--- config.mk ---
export PLATFORM = ihp-sg13g2
export DESIGN_NAME = dedicated_proc_param
export DESIGN_NICKNAME = d
export VERILOG_FILES = /design/src/rtl/dedicated_proc_pkg.sv /design/src/rtl/dp_datapath.sv /design/src/rtl/dedicated_proc_param.sv
export SDC_FILE = /design/constraint.sdc
export NUM_CORES = 1
export LEC_CHECK = 0
export BUFFER_PORTS_ARGS = -buffer_cell sg13g2_buf_2
export CAP_MARGIN = 40
export CORE_ASPECT_RATIO = 1.1
export CORE_MARGIN = 24
export CORE_UTILIZATION = 59
export DETAILED_ROUTE_END_ITERATION = 8
export PLACE_DENSITY = 0.81
export SLEW_MARGIN = 20
export SYNTH_ARGS = -nofsm -noshare
export SYNTH_HDL_FRONTEND = slang
export SYNTH_SLANG_ARGS = --single-unit
--- constraint.sdc ---
create_clock -name clk -period 1.78 [get_ports clk]
set_clock_uncertainty 0.2 [all_clocks]
set_input_delay 0.356 -clock clk [delete_from_list [all_inputs] [get_ports clk]]
set_output_delay 0.356 -clock clk [all_outputs]
set_load 0.03 [all_outputs]
--- src/rtl/dedicated_proc_pkg.sv ---
// dedicated_proc_pkg: shared state and mode encodings for the accumulate processor
package dedicated_proc_pkg;
    typedef enum logic [2:0] {IDLE, INIT, CHECK, ADD, INCR, DONE} state_t;
    typedef enum logic {MODE_SUM = 1'b0, MODE_ODD = 1'b1} mode_t;
endpackage

--- src/rtl/dp_datapath.sv ---
// dp_datapath: loop counter, limit/mode latch, saturating accumulator and output register
module dp_datapath
    import dedicated_proc_pkg::*;
#(
    parameter int DATA_W = 8
) (
    input  logic              clk,
    input  logic              reset,
    input  logic              load,
    input  logic              init,
    input  logic              add,
    input  logic              incr,
    input  logic              mode,
    input  logic [DATA_W-1:0] n_in,
    output logic              i_le_limit,
    output logic [DATA_W-1:0] outPort,
    output logic              ovf
);
    logic [DATA_W:0]   i;
    logic [DATA_W-1:0] limit;
    logic [DATA_W-1:0] acc;
    mode_t             mode_r;
    logic [DATA_W:0]   sum;
    logic [DATA_W-1:0] acc_next;
    logic              take;

    // i is one bit wider than the limit so N = all-ones still ends the loop
    assign i_le_limit = i <= {1'b0, limit};
    // In ADD, i never exceeds the DATA_W-bit limit, so its top bit is zero there
    assign sum        = {1'b0, acc} + {1'b0, i[DATA_W-1:0]};
    assign take       = (mode_r == MODE_SUM) || i[0];
    // Once saturated the accumulator is pinned to all-ones for the rest of the run
    assign acc_next   = (ovf || sum[DATA_W]) ? '1 : sum[DATA_W-1:0];

    // Register updates driven by the control strobes
    always_ff @(posedge clk) begin
        if (reset) begin
            i       <= '0;
            limit   <= '0;
            acc     <= '0;
            mode_r  <= MODE_SUM;
            outPort <= '0;
            ovf     <= 1'b0;
        end else begin
            if (load) begin
                limit  <= n_in;
                mode_r <= mode_t'(mode);
            end
            if (init) begin
                i       <= (DATA_W+1)'(1);
                acc     <= '0;
                outPort <= '0;
                ovf     <= 1'b0;
            end
            if (add && take) begin
                acc     <= acc_next;
                outPort <= acc_next;
                ovf     <= ovf | sum[DATA_W];
            end
            if (incr) i <= i + 1'b1;
        end
    end
endmodule

--- src/rtl/dedicated_proc_param.sv ---
// dedicated_proc_param: control FSM sequencing a summation loop over 1..N
module dedicated_proc_param
    import dedicated_proc_pkg::*;
#(
    parameter int DATA_W = 8
) (
    input  logic              clk,
    input  logic              reset,
    input  logic              start,
    input  logic              mode,
    input  logic [DATA_W-1:0] n_in,
    output logic [DATA_W-1:0] outPort,
    output logic              busy,
    output logic              done,
    output logic              ovf
);
    state_t state, state_next;
    logic   load, init, add, incr, i_le_limit;

    // State register
    always_ff @(posedge clk) begin
        if (reset) state <= IDLE;
        else       state <= state_next;
    end

    // Next-state and control strobe decode
    always_comb begin
        state_next = state;
        load       = 1'b0;
        init       = 1'b0;
        add        = 1'b0;
        incr       = 1'b0;
        case (state)
            IDLE: begin
                load       = start;
                state_next = start ? INIT : IDLE;
            end
            INIT: begin
                init       = 1'b1;
                state_next = CHECK;
            end
            CHECK: state_next = i_le_limit ? ADD : DONE;
            ADD: begin
                add        = 1'b1;
                state_next = INCR;
            end
            INCR: begin
                incr       = 1'b1;
                state_next = CHECK;
            end
            DONE:    state_next = IDLE;
            default: state_next = IDLE;
        endcase
    end

    assign busy = state != IDLE;
    assign done = state == DONE;

    dp_datapath #(.DATA_W(DATA_W)) u_dp (
        .clk        (clk),
        .reset      (reset),
        .load       (load),
        .init       (init),
        .add        (add),
        .incr       (incr),
        .mode       (mode),
        .n_in       (n_in),
        .i_le_limit (i_le_limit),
        .outPort    (outPort),
        .ovf        (ovf)
    );
endmodule

==> metrics.txt <==
MaxCap Viol Count 0; critical path depth in cells 10; post-route ant nets 0; Leak Pwr approximately 120 nW; Area Growth Syn to Fin 16.3%; Num CTS Buffers 9; gpl congestion 0.467; die height between 100 and 150 um; Worst setup SP type flip-flop; Final #Nets approximately 360; commonest non-fill, non-tap cells in the layout nand2_1 (36), a21oi_1 (35), buf_1 (35); hpwl dp 5530 um; VDD IR max between 0.004 and 0.005 V; share of layout cells above drive strength 1 around an eighth; via count between 2000 and 2500; worst hold start state[0]; slowest CP cell dfrbpq_2; synth warn 1; largest family of logic cells by synthesized area simple AND/OR/NAND/NOR gates; Seq/Total Area, Yosys 39.6%; later-pin clock latency in the skew report 0.22 ns; first-pass iteration count of the detailed router 4; Core Util, Final between 70% and 80%; RSZ-0062 raised after global routing true; mux cell area share after synthesis 0%; Total GRT Usage 6.28%; pin count of the biggest net entering global routing 9; Final Hold Viols 0; WL final about 7200 um; Crit Path Class flip-flop to flip-flop; Avg Cell Area, Syn 13.8 um^2; Hold Path Class flip-flop to flip-flop; Placed Instances roughly 330; simple-gate portion of the synthesized area between 20% and 30%; minimum clock period after layout ~1.7 ns; flops & latches, synth 30; IO Pins 23; core area about 6000 um^2; Clock transition at path regs 0.04 ns; number of global-route vias before repair between 1500 and 2000; Vias per Instance ~5.9; TAP cells 0; initial antenna violation count 0; # hold bufs at CTS 0; Setup Viol. Count Final 0; mapped cell area roughly 3700 um^2; Slew HR ~88%; Max Slew Vio Count 0; Fmax achieved 589 MHz; Critical Path Start u_dp.outPort[0]; crit path buf inv count 2; total power per unit cell area 337 nW/um^2; H-tree levels 3; R2R cell count 10; n_diodes 0; Cell Rows 21; total gr overflow 0; cell family with most CP delay compound AO/OA/AOI/OAI gates; critical path's most frequent cell o21ai_1; CTS tree done; CP Capture Type flip-flop; Die Wd approximately 120 um; commonest non-fill, non-tap cell in the layout nand2_1; worst path cell trace a22oi_1 > o21ai_1 > nand2_2 > a221oi_1 > buf_2 > o21ai_1 > a21oi_2 > o21ai_1 > buf_2 > a21oi_1; CTS max path bufs 2; clock root buffer buf_4; Req. time, crit path ~1.7 ns; Hold Path Depth 1; post-synthesis compound-gate area fraction a little under a quarter; critical-path maximum fanout 6; Finished Layout Cells 350; Max stage delay on crit path 0.20 ns; first-pass GRT wire length 11700 um; Tcrit/Tclk final between 90% and 100%; arrival time at the worst endpoint roughly 1.6 ns; pins over their fanout limit 0; Clock Sinks 30; DR DRC count 0; Total Power 0.00146 W; Mapped Cells 269; starting density of the core 62.1%; First DRT Iteration DRCs 161; die footprint roughly 16000 um^2; worst slew pin tran 0.304 ns; status completed; Distinct cells, synth 31; xor/xnor cell area share of the yosys netlist approximately 2.3%; Avg WL per Cell 20.5 um; worst r2r src u_dp.outPort[0]; port buffer count 22
-- registers in the layout (all words and copies together) (netlist names) --
signal / flops
state: 3
u_dp.ovf: 1
u_dp.mode_r: 1
u_dp.outPort: 8
u_dp.limit: 8
u_dp.i: 9
-- routing by layer --
layer	wire length, um	track usage, %
Metal4	385	0
Metal3	2990	8.94
Metal2	3790	17.2
Metal5	27	0
-- worst register-to-register path, stage delays in order, from the launching register on --
cell and delay, ns:
dfrbpq_2 0.20, a22oi_1 0.08, o21ai_1 0.18, nand2_2 0.10, a221oi_1 0.16, buf_2 0.13, o21ai_1 0.11, a21oi_2 0.10
o21ai_1 0.09, buf_2 0.13, a21oi_1 0.08
-- synth_stat cells --
master         number  area (um^2)
nand2_1            38          276
a21oi_1            37          336
dfrbpq_1           30         1470
o21ai_1            26          236
nor2_1             25          181
inv_1              14         76.2
a22oi_1            13          141
nand2b_1           10         90.7
buf_1               9         65.3
nor2b_1             8         72.6
a21o_1              6         76.2
a221oi_1            6         87.1
buf_4               5         72.6
nor3_1              5         45.4
or2_1               5         45.4
xnor2_1             5         72.6
nand3_1             4         36.3
nand4_1             4         43.5
and2_1              2         18.1
and3_1              2         25.4
and4_1              2         29.0
buf_8               2         47.2
nor4_1              2         21.8
or4_1               2         29.0
a21oi_2             1         14.5
buf_16              1         45.4
buf_2               1         9.07
dlygate4sd2_1       1         14.5
nand3b_1            1         12.7
tiehi               1         7.26
xor2_1              1         14.5
-- kinds of logic (layout without fill, tap and decap cells) --
group           count (synthesis)  after routing
buf+inv                        33             85
compound gates                 89             89
flops                          30             30
simple gates                  110            110
other cells                     1             30
xor+xnor                        6              6
-- where the power goes --
group	total (W)	switching, W	internal (W)
combinational	0.000150	0.0000934	0.0000567
clock	0.000348	0.000160	0.000188
sequential	0.000958	0.0000138	0.000944
-- through the flow --
stage	area (um^2)	setup TNS, ns	hold WS, ns	setup slack (ns)
floorplan	3920	0	0.0732	0.112
finish	4320	0	0.0965	0.0809
detailed placement	4060	-0.0265	0.0920	-0.0124
global placement	4060	0	0.0907	0.0849
global route	4320	-0.146	0.0797	-0.0302
CTS	4220	0	0.0903	0.0358
-- final timing paths --
| check | slack, ns | endpoint |
|---|---|---|
| min reg2reg | 0.1 | state[0] |
| min | 0.1 | state[0] |
| max | 0.08 | u_dp.outPort[2] |
| max reg2reg | 0.08 | u_dp.outPort[2] |
-- timing repair --
item                                   in CTS  in global routing
setup endpoints to repair                   6                  6
endpoints found under the hold margin       0                  0
setup buffers                               2                 10
pin swaps                                   1                  7
gates resized for setup                     0                  9
-- area by class of cell --
cell class	instances	area, um^2
inverters	14	76.2
clock inverters	2	10.9
repair buffers	60	481
multi-input cells	205	1920
clock buffers	9	131
tie cells	30	218
flip-flops and latches	30	1480
fillers	308	1670
(Power assumes the default switching activity.)
